[config.mk]
export PLATFORM = asap7
export DESIGN_NAME = zero_reg_flat
export DESIGN_NICKNAME = d
export VERILOG_FILES = /design/src/rtl/zero_reg_if.sv /design/src/rtl/zero_reg.sv /design/src/flat_wrapper.sv
export SDC_FILE = /design/constraint.sdc
export NUM_CORES = 1
export LEC_CHECK = 0
export BUFFER_PORTS_ARGS = -buffer_cell BUFx4_ASAP7_75t_R
export CAP_MARGIN = 20
export CORE_UTILIZATION = 35
export CORNER = TC
export DETAILED_ROUTE_END_ITERATION = 10
export HOLD_SLACK_MARGIN = 3.0
export SYNTH_ARGS = -nofsm -noshare
export SYNTH_HDL_FRONTEND = slang
export SYNTH_SLANG_ARGS = --single-unit
[constraint.sdc]
# times in ps, capacitances in fF
create_clock -name clk_i -period 290 [get_ports clk_i]
set_input_delay 14.5 -clock clk_i [delete_from_list [all_inputs] [get_ports clk_i]]
set_output_delay 14.5 -clock clk_i [all_outputs]
set_load 0.5 [all_outputs]
[src/rtl/zero_reg_if.sv]
// rtl/zero_reg_if.sv - write-side and status signal bundle for the zero_reg block
interface zero_reg_if #(
  parameter int SIZE  = 8,
  parameter int CNT_W = 16
);
  logic [SIZE-1:0]  din_i;
  logic             wr_en_i;
  logic [SIZE-1:0]  dout_o;
  logic             wr_seen_o;
  logic             wr_nonzero_o;
  logic [CNT_W-1:0] wr_cnt_o;
  logic [SIZE-1:0]  last_wr_data_o;

  modport master (
    output din_i,
    output wr_en_i,
    input  dout_o,
    input  wr_seen_o,
    input  wr_nonzero_o,
    input  wr_cnt_o,
    input  last_wr_data_o
  );

  modport slave (
    input  din_i,
    input  wr_en_i,
    output dout_o,
    output wr_seen_o,
    output wr_nonzero_o,
    output wr_cnt_o,
    output last_wr_data_o
  );
endinterface

[src/rtl/zero_reg.sv]
// rtl/zero_reg.sv - hardwired-zero register that discards writes but records write activity
module zero_reg #(
  parameter int SIZE  = 8,
  parameter int CNT_W = 16
) (
  input  logic      clk_i,
  input  logic      rst_n_i,
  zero_reg_if.slave bus
);

  logic             seen_q;
  logic             nonzero_q;
  logic [CNT_W-1:0] cnt_q;
  logic [SIZE-1:0]  last_q;

  // Read data is a constant so nothing on din_i can ever reach it.
  assign bus.dout_o         = '0;
  assign bus.wr_seen_o      = seen_q;
  assign bus.wr_nonzero_o   = nonzero_q;
  assign bus.wr_cnt_o       = cnt_q;
  assign bus.last_wr_data_o = last_q;

  always_ff @(posedge clk_i or negedge rst_n_i) begin
    if (!rst_n_i) begin
      seen_q    <= 1'b0;
      nonzero_q <= 1'b0;
      cnt_q     <= '0;
      last_q    <= '0;
    end else begin
      seen_q <= bus.wr_en_i;
      if (bus.wr_en_i) begin
        last_q <= bus.din_i;
        if (|bus.din_i) begin
          nonzero_q <= 1'b1;
        end
        // Saturate at all-ones instead of wrapping back to zero.
        if (cnt_q != '1) begin
          cnt_q <= cnt_q + CNT_W'(1);
        end
      end
    end
  end

endmodule

[src/flat_wrapper.sv]
// flat-port wrapper written by rule: the top's interface ports become plain ports
module zero_reg_flat 
#(
  parameter int SIZE  = 8,
  parameter int CNT_W = 16
)
  (clk_i, rst_n_i, bus_din_i, bus_wr_en_i, bus_dout_o, bus_wr_seen_o, bus_wr_nonzero_o, bus_wr_cnt_o, bus_last_wr_data_o);
  zero_reg_if #(.SIZE(SIZE), .CNT_W(CNT_W)) bus_i ();
  input  logic clk_i;
  input  logic rst_n_i;
  input wire logic [$bits(bus_i.din_i)-1:0] bus_din_i;
  input wire logic [$bits(bus_i.wr_en_i)-1:0] bus_wr_en_i;
  output wire logic [$bits(bus_i.dout_o)-1:0] bus_dout_o;
  output wire logic [$bits(bus_i.wr_seen_o)-1:0] bus_wr_seen_o;
  output wire logic [$bits(bus_i.wr_nonzero_o)-1:0] bus_wr_nonzero_o;
  output wire logic [$bits(bus_i.wr_cnt_o)-1:0] bus_wr_cnt_o;
  output wire logic [$bits(bus_i.last_wr_data_o)-1:0] bus_last_wr_data_o;
  assign bus_i.din_i = bus_din_i;
  assign bus_i.wr_en_i = bus_wr_en_i;
  assign bus_dout_o = bus_i.dout_o;
  assign bus_wr_seen_o = bus_i.wr_seen_o;
  assign bus_wr_nonzero_o = bus_i.wr_nonzero_o;
  assign bus_wr_cnt_o = bus_i.wr_cnt_o;
  assign bus_last_wr_data_o = bus_i.last_wr_data_o;
  zero_reg #(.SIZE(SIZE), .CNT_W(CNT_W)) u_core (.clk_i(clk_i), .rst_n_i(rst_n_i), .bus(bus_i));
endmodule
==> metrics.yaml, run 1 <==
outcome:
  status: "complete, no violations"
cells_and_area:
  regArea_um2: 9.86
  syn_to_final_growth_pct: 40.1
  multiInputGateArea_um2: 7.10
  drive_gt1_frac: 0.365
  n_fill_cell: 298
  insertedDiodeCount: 0
  final_area_um2: 26.7
  nets: 223
  stdcell_count: 265
clocking:
  clk_latency_ps: 50
  cts_tree: "built"
  clock_sinks: 26
  htree_levels: 1
  clk_pin_slew_worst_paths_ps: 44
  cts_root_buf: "BUFx2"
  cts_resized: 0
  post-cts-setup-buffers: 0
  cts_buffer_depth: 2
  hold_buffers: 12
  cts_made_buffers: 3
route:
  num_vias: 1369
  dr.pass1.iters: 1
  drtIter0Drc: 0
  wirelength_um: 358
  wl_per_cell_um: 1.35
  via_per_inst: 5.17
  drc_errors: 0
  antenna_left: 0
critical_path:
  end_kind: "flop"
  cp_data_required_time_ps: 325
  r2r_slack_ps: 12
  path_max_fanout: 15
  regToRegStartpoint: "u_core.bus.wr_cnt_o[10]$_DFFE_PN0P_"
  worstSetupEndpoint: "u_core.bus.wr_cnt_o[13]$_DFFE_PN0P_"
  cpPeakStageDelay_ps: 76
  worstSetupPathType: "reg -> reg"
  crit_slowest_cell: "DFFASRHQNx1"
  reg2reg_depth: 4
  start_kind: "flop"
  crit_start: "u_core.bus.wr_cnt_o[10]$_DFFE_PN0P_"
  rr_endpoint: "u_core.bus.wr_cnt_o[13]$_DFFE_PN0P_"
  path_cells: "OR4x1, OR4x2, AND4x1, XNOR2x2"
  critical_path_arrival_ps: 313
die:
  ios: 45
  die_y_um: 9.37
  die_area_um2: 87.9
  initial_core_util: 0.355
  chipWidth_um: 9.37
  coreArea_um2: 53.5
  row_count: 27
timing:
  finalCritPeriodShare: 0.958
  slew_violations: 0
  rsz0062_at_grt: "no"
  finClkSkew_ps: 5.27
  fin_crit_ps: 278
  fmax_mhz: 3600
  worstMarginPinSlew_ps: 112
  relSlewSlack: 0.650
  finalHoldViolCount: 0
  layout_setup_ws_ps: 12.1
  tns_ps: 0
  setup_viol: 0
logic_synthesis:
  yosysWarnings: 1
  seq_area_frac_synth: 0.518
  synth.avg_cell_area_um2: 0.146
  synth_area_um2: 19.0
  ys_ff_latch: 26
  synth_cell_types: 22
  postSynthCellCount: 130
placement:
  post_dp_cell_area_um2: 25.5
  pre_cts_ws_ps: 21.4
  io_buffers: 36
  gp_congestion: 0.514
  post-dp-hpwl_um: 284
  place_inst: 249
global_routing:
  grtUsageTotal: 0.0533
  grt_max_degree: 27
  first_global_vias: 1360
  grt_pass1_wl_um: 600
  grt.overflow.total: 0
pwr:
  pwr_density_cell_nw_per_um2: 15000
  leakage_nw: 18.4
  vdd_drop_max_uv: 2870
  power_mw: 0.401
flow_run:
  cap_violations: 0
hold_path:
  hp-class: "in -> async"
## sequential cells by signal, indices dropped and copies added, names as in the netlist
register                   flops
u_core.bus.wr_cnt_o           16
u_core.bus.wr_seen_o           1
u_core.bus.last_wr_data_o      8
u_core.bus.wr_nonzero_o        1
## per-stage QoR
| step | util | hold slack (ps) |
|---|---|---|
| after floorplan | - | -6.66 |
| after global placement | 0.476 | 28.6 |
| after detailed placement | 0.476 | 28.5 |
| after CTS | 0.498 | 9.72 |
| after global routing | 0.498 | 11.6 |
| final | 0.498 | 10.5 |
## cells in the mapped netlist
library cell,number,area (µm²)
INVx1,27,1.18
DFFASRHQNx1,26,9.86
AND2x2,10,0.875
AO21x1,10,0.875
BUFx2,9,0.656
AND3x1,7,0.612
XNOR2x1,7,1.22
AND4x1,6,0.612
NOR2x1,5,0.437
XNOR2x2,5,0.802
AOI21x1,3,0.350
OR4x1,3,0.306
AND3x2,2,0.204
OR5x1,2,0.233
AND5x1,1,0.117
BUFx6f,1,0.146
NAND2x1,1,0.0875
NOR3x1,1,0.160
OR3x1,1,0.0875
OR4x2,1,0.117
TIEHIx1,1,0.0437
TIELOx1,1,0.0437
## where the power goes
part	internal [mW]	switching [mW]	leakage (nW)
registers	0.140	0.0220	4.80
clock network	0.0123	0.0315	0.281
logic	0.115	0.0796	13.3
## logic make-up after synthesis
| group | synth area share |
|---|---|
| DFF | 0.518 |
| other | 0.00460 |
| and+or+nand+nor | 0.202 |
| AOI/OAI and AO/OA | 0.0644 |
| xor gates and xnor gates | 0.107 |
| buffers and inverters | 0.104 |
## worst max-delay path, delay by kind of cell (launching register included)
kind	cells	cell delay [ps]
and+or+nand+nor	3	156
DFF	1	76
xor gates and xnor gates	1	31
## placed cells by master (no fill, tap or decap)
master       count
AND4x1           6
AOI21x1          3
BUFx3            7
NOR2x1           5
TIEHIx1         26
OR5x1            2
NOR3x1           1
NAND2x1          1
INVx3            1
XNOR2x2          5
OR4x2            1
AND3x1           7
DFFASRHQNx1     26
INVx1           27
BUFx4           36
OR3x1            1
BUFx2           15
XNOR2x1          7
AND5x1           1
AND3x2           2
OR4x1            3
AND2x2          10
TIELOx1          8
AO21x1          10
## routing by layer
metal,vias up,global-route usage,wire length [µm]
M1,521,-,-
M4,41,0.0159,25
M7,-,0,0
M3,67,0.107,176
M6,0,0,0
M5,0,0.0353,34
M2,740,0.104,122
## layout make-up
cell class / count / area share
flip-flops and latches: 26 / 0.370
multi-input cells: 65 / 0.266
repair buffers: 55 / 0.194
well taps: 54 / 0.0591
tie cells: 34 / 0.0558
inverters: 27 / 0.0443
clock buffers: 3 / 0.00821
clock inverters: 1 / 0.00274
## worst min path at each step
stage | start | cells past startpoint | endpoint
after detailed placement | rst_n_i | 1 | u_core.bus.wr_cnt_o[9]$_DFFE_PN0P_
final | rst_n_i | 3 | u_core.bus.wr_cnt_o[9]$_DFFE_PN0P_
after global placement | rst_n_i | 1 | u_core.bus.wr_cnt_o[9]$_DFFE_PN0P_
after floorplan | rst_n_i | 0 | u_core.bus.last_wr_data_o[0]$_DFFE_PN0P_
after global routing | bus_din_i[4] | 4 | u_core.bus.last_wr_data_o[4]$_DFFE_PN0P_
after CTS | rst_n_i | 3 | u_core.bus.wr_cnt_o[9]$_DFFE_PN0P_
Power figures use the tool's default switching activity.
==> inputs of run 2 (changes only) <==
--- a/config.mk
+++ b/config.mk
@@ -11,6 +11,7 @@
 export CORNER = TC
 export DETAILED_ROUTE_END_ITERATION = 10
 export HOLD_SLACK_MARGIN = 3.0
+export REMOVE_ABC_BUFFERS = 1
 export SYNTH_ARGS = -nofsm -noshare
 export SYNTH_HDL_FRONTEND = slang
 export SYNTH_SLANG_ARGS = --single-unit
==> run 2 against run 1 <==
  * First-iteration DRC count up 25
  * Critical path type unchanged
  * Cell count unchanged
  * Sequential share of layout area unchanged
  * Via count up 0.44%
  * Non-clock buffer count unchanged
  * Largest power group unchanged
  * Clock power about the same
==> metrics.yaml, run 2 (same netlist as run 1, synthesis figures left out) <==
route:
  num_vias: 1375  # +0.44%
  wirelength_um: 360  # +0.56%
  drc_errors: 0  # unchanged
  wl_m4_um: 26  # +4.0%
  m3_length_um: 182  # +3.4%
  m2_length_um: 116  # -4.9%
  wl_per_cell_um: 1.36  # +0.56%
  via_per_inst: 5.19  # +0.44%
  antenna_left: 0  # unchanged
  drtIter0Drc: 25  # +25
  dr.pass1.iters: 2  # +1
cells_and_area:
  final_area_um2: 26.7  # unchanged
  nets: 223  # unchanged
  drive_gt1_frac: 0.365  # unchanged
  n_fill_cell: 293  # -1.7%
  insertedDiodeCount: 0  # unchanged
  utilization: 0.498  # unchanged
  syn_to_final_growth_pct: 40.1  # unchanged
  stdcell_count: 265  # unchanged
  regArea_um2: 9.86  # unchanged
  largest_register_ff_count: 16  # unchanged
  final_cell_mix: "BUFx4 (36), INVx1 (27), DFFASRHQNx1 (26), TIEHIx1 (26), BUFx2 (15)"
  multiInputGateArea_um2: 7.10  # unchanged
  final_common_cell: "BUFx4"
clocking:
  cts_tree: "built"
  htree_levels: 1  # unchanged
  clk_pin_slew_worst_paths_ps: 43  # about the same
  clk_latency_ps: 50  # about the same
  cts_root_buf: "BUFx2"
  cts_made_buffers: 3  # unchanged
  post-cts-setup-buffers: 0  # unchanged
  cts_buffer_depth: 2  # unchanged
  clock_sinks: 26  # unchanged
global_routing:
  grt_max_degree: 27  # unchanged
  grt.overflow.total: 0  # unchanged
  first_global_vias: 1373  # +0.96%
  grt_pass1_wl_um: 603  # +0.50%
  grtUsageTotal: 0.0540  # +0.000675
critical_path:
  end_kind: "flop"
  start_kind: "flop"
  worstSetupPathType: "reg -> reg"
  critical_path_arrival_ps: 313  # about the same
  cp_data_required_time_ps: 329  # +4 ps
  path_max_fanout: 15  # unchanged
  r2r_slack_ps: 16  # +4 ps
die:
  die_area_um2: 87.9  # unchanged
  row_count: 27  # unchanged
  die_y_um: 9.37  # unchanged
  initial_core_util: 0.355  # unchanged
  coreArea_um2: 53.5  # unchanged
  ios: 45  # unchanged
  chipWidth_um: 9.37  # unchanged
pwr:
  vdd_drop_max_uv: 3880  # +35%
  power_mw: 0.401  # about the same
  pwr_density_cell_nw_per_um2: 15000  # about the same
  leakage_nw: 18.4  # unchanged
placement:
  post_dp_cell_area_um2: 25.5  # unchanged
  gp_congestion: 0.501  # -2.5%
  pre_cts_ws_ps: 21.8  # +0.396 ps
  place_inst: 249  # unchanged
  post-dp-hpwl_um: 286  # +0.67%
  io_buffers: 36  # unchanged
hold_path:
  hp-class: "in -> async"
flow_run:
  cap_violations: 0  # unchanged
timing:
  relSlewSlack: 0.647  # -0.00270
  layout_setup_ws_ps: 16.2  # +4.07 ps
  setup_viol: 0  # unchanged
  worstMarginPinSlew_ps: 113  # +0.862 ps
  slew_violations: 0  # unchanged
  rsz0062_at_grt: "no"
  finalHoldViolCount: 0  # unchanged
  finalCritPeriodShare: 0.944  # -0.0140
  fin_hold_ws_ps: 10.8  # +0.278 ps
  finClkSkew_ps: 5.13  # -0.140 ps
  fmax_mhz: 3650  # +1.5%
  tns_ps: 0  # unchanged
  fin_crit_ps: 274  # -4.07 ps
outcome:
  status: "complete, no violations"
==> run 2: worst paths after layout <==
kind	start	end	cells after the start
worst max-delay path	u_core.bus.wr_cnt_o[11]$_DFFE_PN0P_	u_core.bus.wr_cnt_o[13]$_DFFE_PN0P_	4
worst max register to register	u_core.bus.wr_cnt_o[11]$_DFFE_PN0P_	u_core.bus.wr_cnt_o[13]$_DFFE_PN0P_	4
max in group asynchronous	rst_n_i	u_core.bus.last_wr_data_o[3]$_DFFE_PN0P_	3
worst min register to register	u_core.bus.wr_cnt_o[12]$_DFFE_PN0P_	u_core.bus.wr_cnt_o[12]$_DFFE_PN0P_	1
worst min-delay path	rst_n_i	u_core.bus.wr_cnt_o[9]$_DFFE_PN0P_	3
min in group clk_i	bus_wr_en_i	u_core.bus.wr_cnt_o[0]$_DFFE_PN0P_	4
==> run 2: layer usage <==
| metal | GRT usage | part of all wire | up-vias |
|---|---|---|---|
| M5 | 0.0373 | 0.094 | 0 |
| M7 | 0 | 0 | - |
| M4 | 0.0145 | 0.072 | 37 |
| M2 | 0.102 | 0.32 | 740 |
| M3 | 0.111 | 0.51 | 78 |
| M1 | - | - | 520 |
| M6 | 0 | 0 | 0 |
==> run 2: where the power goes <==
part / internal, mW / leakage (nW) / switching, mW
combinational: 0.115 / 13.3 / 0.0792
sequential: 0.140 / 4.80 / 0.0220
clock: 0.0123 / 0.281 / 0.0315
total: 0.268 / 18.4 / 0.133
==> run 2: cell type report <==
cell class,count,area share
clock buffers,3,0.00821
clock inverters,1,0.00274
inverters,27,0.0443
multi-input cells,65,0.266
flip-flops and latches,26,0.370
well taps,54,0.0591
tie cells,34,0.0558
repair buffers,55,0.194
==> run 2: repair_timing <==
| action | in CTS | in global routing |
|---|---|---|
| endpoints found under the hold margin | 38 | 0 |
| hold buffers | 12 | 0 |
| resized for setup | 0 | 0 |
==> run 2: critical path, stage by stage, from the launching register on <==
cell,delay [ps]
DFFASRHQNx1,76
OR4x1,49
OR4x2,71
AND4x1,35
XNOR2x2,31
==> inputs of run 3 (changes only) <==
--- a/config.mk
+++ b/config.mk
@@ -7,10 +7,13 @@
 export LEC_CHECK = 0
 export BUFFER_PORTS_ARGS = -buffer_cell BUFx4_ASAP7_75t_R
 export CAP_MARGIN = 20
+export CELL_PAD_IN_SITES_DETAIL_PLACEMENT = 1
+export CELL_PAD_IN_SITES_GLOBAL_PLACEMENT = 1
 export CORE_UTILIZATION = 35
 export CORNER = TC
 export DETAILED_ROUTE_END_ITERATION = 10
 export HOLD_SLACK_MARGIN = 3.0
+export PLACE_DENSITY_LB_ADDON = 0.1
 export REMOVE_ABC_BUFFERS = 1
 export SYNTH_ARGS = -nofsm -noshare
 export SYNTH_HDL_FRONTEND = slang
==> run 3 against run 2 <==
  * Clock skew up 0.081 ps
  * Worst setup slack worse by 6.3 ps
  * Via count shrank 0.22%
  * Critical path depth stayed put
  * Largest power group unchanged
  * Highest routed layer unchanged
==> metrics.yaml, run 3 (same netlist as run 1, synthesis figures left out) <==
critical_path:
  r2r_slack_ps: 10  # -6 ps
  worstSetupPathType: "reg -> reg"
  end_kind: "flop"
  reg2reg_depth: 4  # unchanged
  start_kind: "flop"
  critical_path_arrival_ps: 315  # +2 ps
  cp_data_required_time_ps: 325  # -5 ps
  rr_endpoint: "u_core.bus.wr_cnt_o[13]$_DFFE_PN0P_"
  path_max_fanout: 15  # unchanged
  regToRegStartpoint: "u_core.bus.wr_cnt_o[10]$_DFFE_PN0P_"
cells_and_area:
  stdcell_count: 266  # +0.38%
  insertedDiodeCount: 0  # unchanged
  nets: 224  # +0.45%
  drive_gt1_frac: 0.368  # +0.00300
  final_area_um2: 26.8  # +0.71%
  n_fill_cell: 392  # +34%
  syn_to_final_growth_pct: 41.1
  final_common_cell: "BUFx4"
  multiInputGateArea_um2: 7.10  # unchanged
  utilization: 0.501  # +0.00354
  regArea_um2: 9.86  # unchanged
  final_cell_mix: "BUFx4 (36), INVx1 (27), DFFASRHQNx1 (26), TIEHIx1 (26), BUFx2 (15)"
  largest_register_ff_count: 16  # unchanged
timing:
  relSlewSlack: 0.639  # -0.00790
  fin_hold_ws_ps: 10.5  # -0.225 ps
  layout_setup_ws_ps: 9.85  # -6.32 ps
  tns_ps: 0  # unchanged
  finalCritPeriodShare: 0.966  # +0.0218
  setup_viol: 0  # unchanged
  fmax_mhz: 3570  # -2.3%
  slew_violations: 0  # unchanged
  rsz0062_at_grt: "no"
  finalHoldViolCount: 0  # unchanged
  finClkSkew_ps: 5.21  # +0.0812 ps
  fin_crit_ps: 280  # +6.32 ps
  worstMarginPinSlew_ps: 115  # +2.53 ps
clocking:
  htree_levels: 1  # unchanged
  cts_tree: "built"
  clk_latency_ps: 50  # about the same
  clk_pin_slew_worst_paths_ps: 42  # about the same
  cts_root_buf: "BUFx2"
  cts_buffer_depth: 2  # unchanged
  cts_made_buffers: 3  # unchanged
  cts_resized: 0  # unchanged
  clock_sinks: 26  # unchanged
pwr:
  pwr_density_cell_nw_per_um2: 15400  # +2.3%
  leakage_nw: 18.7  # +1.5%
  vdd_drop_max_uv: 2620  # -33%
  power_mw: 0.413  # +3.0%
route:
  via_per_inst: 5.16  # -0.59%
  wl_per_cell_um: 1.48  # +9.0%
  m3_length_um: 187  # +2.7%
  drtIter0Drc: 12  # -52%
  drc_errors: 0  # unchanged
  antenna_left: 0  # unchanged
  wirelength_um: 394  # +9.4%
  num_vias: 1372  # -0.22%
  dr.pass1.iters: 3  # +1
  wl_m4_um: 25  # -3.8%
  m2_length_um: 151  # +30%
outcome:
  status: "complete, no violations"
die:
  row_count: 27  # unchanged
  ios: 45  # unchanged
  die_y_um: 9.37  # unchanged
  initial_core_util: 0.355  # unchanged
  die_area_um2: 87.9  # unchanged
  coreArea_um2: 53.5  # unchanged
  chipWidth_um: 9.37  # unchanged
global_routing:
  grtUsageTotal: 0.0590  # +0.00501
  grt.overflow.total: 0  # unchanged
  grt_max_degree: 27  # unchanged
  first_global_vias: 1417  # +3.2%
  grt_pass1_wl_um: 659  # +9.3%
placement:
  pre_cts_ws_ps: 20.1  # -1.67 ps
  gp_congestion: 0.512  # +2.2%
  io_buffers: 36  # unchanged
  place_inst: 250  # +0.40%
  post-dp-hpwl_um: 300  # +4.9%
  post_dp_cell_area_um2: 25.6  # +0.34%
hold_path:
  hp-class: "in -> async"
flow_run:
  cap_violations: 0  # unchanged
-- run 3: cell count changes in the layout (fill, tap and decap cells not counted) --
| cell | previous run | this run |
|---|---|---|
| BUFx3 | 7 | 8 |
| BUFx8 | 0 | 1 |
| INVx3 | 1 | 0 |
-- run 3: worst max-delay path: stages (launching register included) --
cell and delay (ps):
DFFASRHQNx1 76, OR4x1 49, OR4x2 70, AND4x1 35, XNOR2x2 31
-- run 3: where the power goes --
group          leakage (nW)  switching, mW  internal, mW
registers              4.80         0.0208         0.140
logic                  13.4         0.0816         0.118
clock network         0.443         0.0300        0.0223
total                  18.7          0.132         0.280
-- run 3: area by class of cell --
class,instances,area share
clock buffers,4,0.0147
repair buffers,56,0.196
flip-flops and latches,26,0.367
tie cells,34,0.0554
inverters,27,0.0440
well taps,54,0.0587
multi-input cells,65,0.265
-- run 3: what timing repair did --
item / 4_1_cts / 5_1_grt
hold buffers: 12 / 0
hold endpoints to repair: 37 / 0
setup buffers: 0 / 0
-- run 3: layer usage --
| metal | GRT usage | part of all wire |
|---|---|---|
| M2 | 0.122 | 0.38 |
| M3 | 0.116 | 0.47 |
| M4 | 0.0230 | 0.063 |
| M5 | 0.0275 | 0.074 |
| M6 | 0 | 0 |
| M7 | 0 | 0 |
-- run 3: worst max path at each step --
stage	start	end	slack [ps]	depth (start not counted)
final	u_core.bus.wr_cnt_o[10]$_DFFE_PN0P_	u_core.bus.wr_cnt_o[13]$_DFFE_PN0P_	10	4
after floorplan	u_core.bus.wr_cnt_o[1]$_DFFE_PN0P_	u_core.bus.wr_cnt_o[13]$_DFFE_PN0P_	13	4
after global routing	u_core.bus.wr_cnt_o[10]$_DFFE_PN0P_	u_core.bus.wr_cnt_o[13]$_DFFE_PN0P_	6	4
after detailed placement	u_core.bus.wr_cnt_o[10]$_DFFE_PN0P_	u_core.bus.wr_cnt_o[13]$_DFFE_PN0P_	20	4
after global placement	u_core.bus.wr_cnt_o[11]$_DFFE_PN0P_	u_core.bus.wr_cnt_o[13]$_DFFE_PN0P_	26	4
after CTS	u_core.bus.wr_cnt_o[10]$_DFFE_PN0P_	u_core.bus.wr_cnt_o[13]$_DFFE_PN0P_	10	4
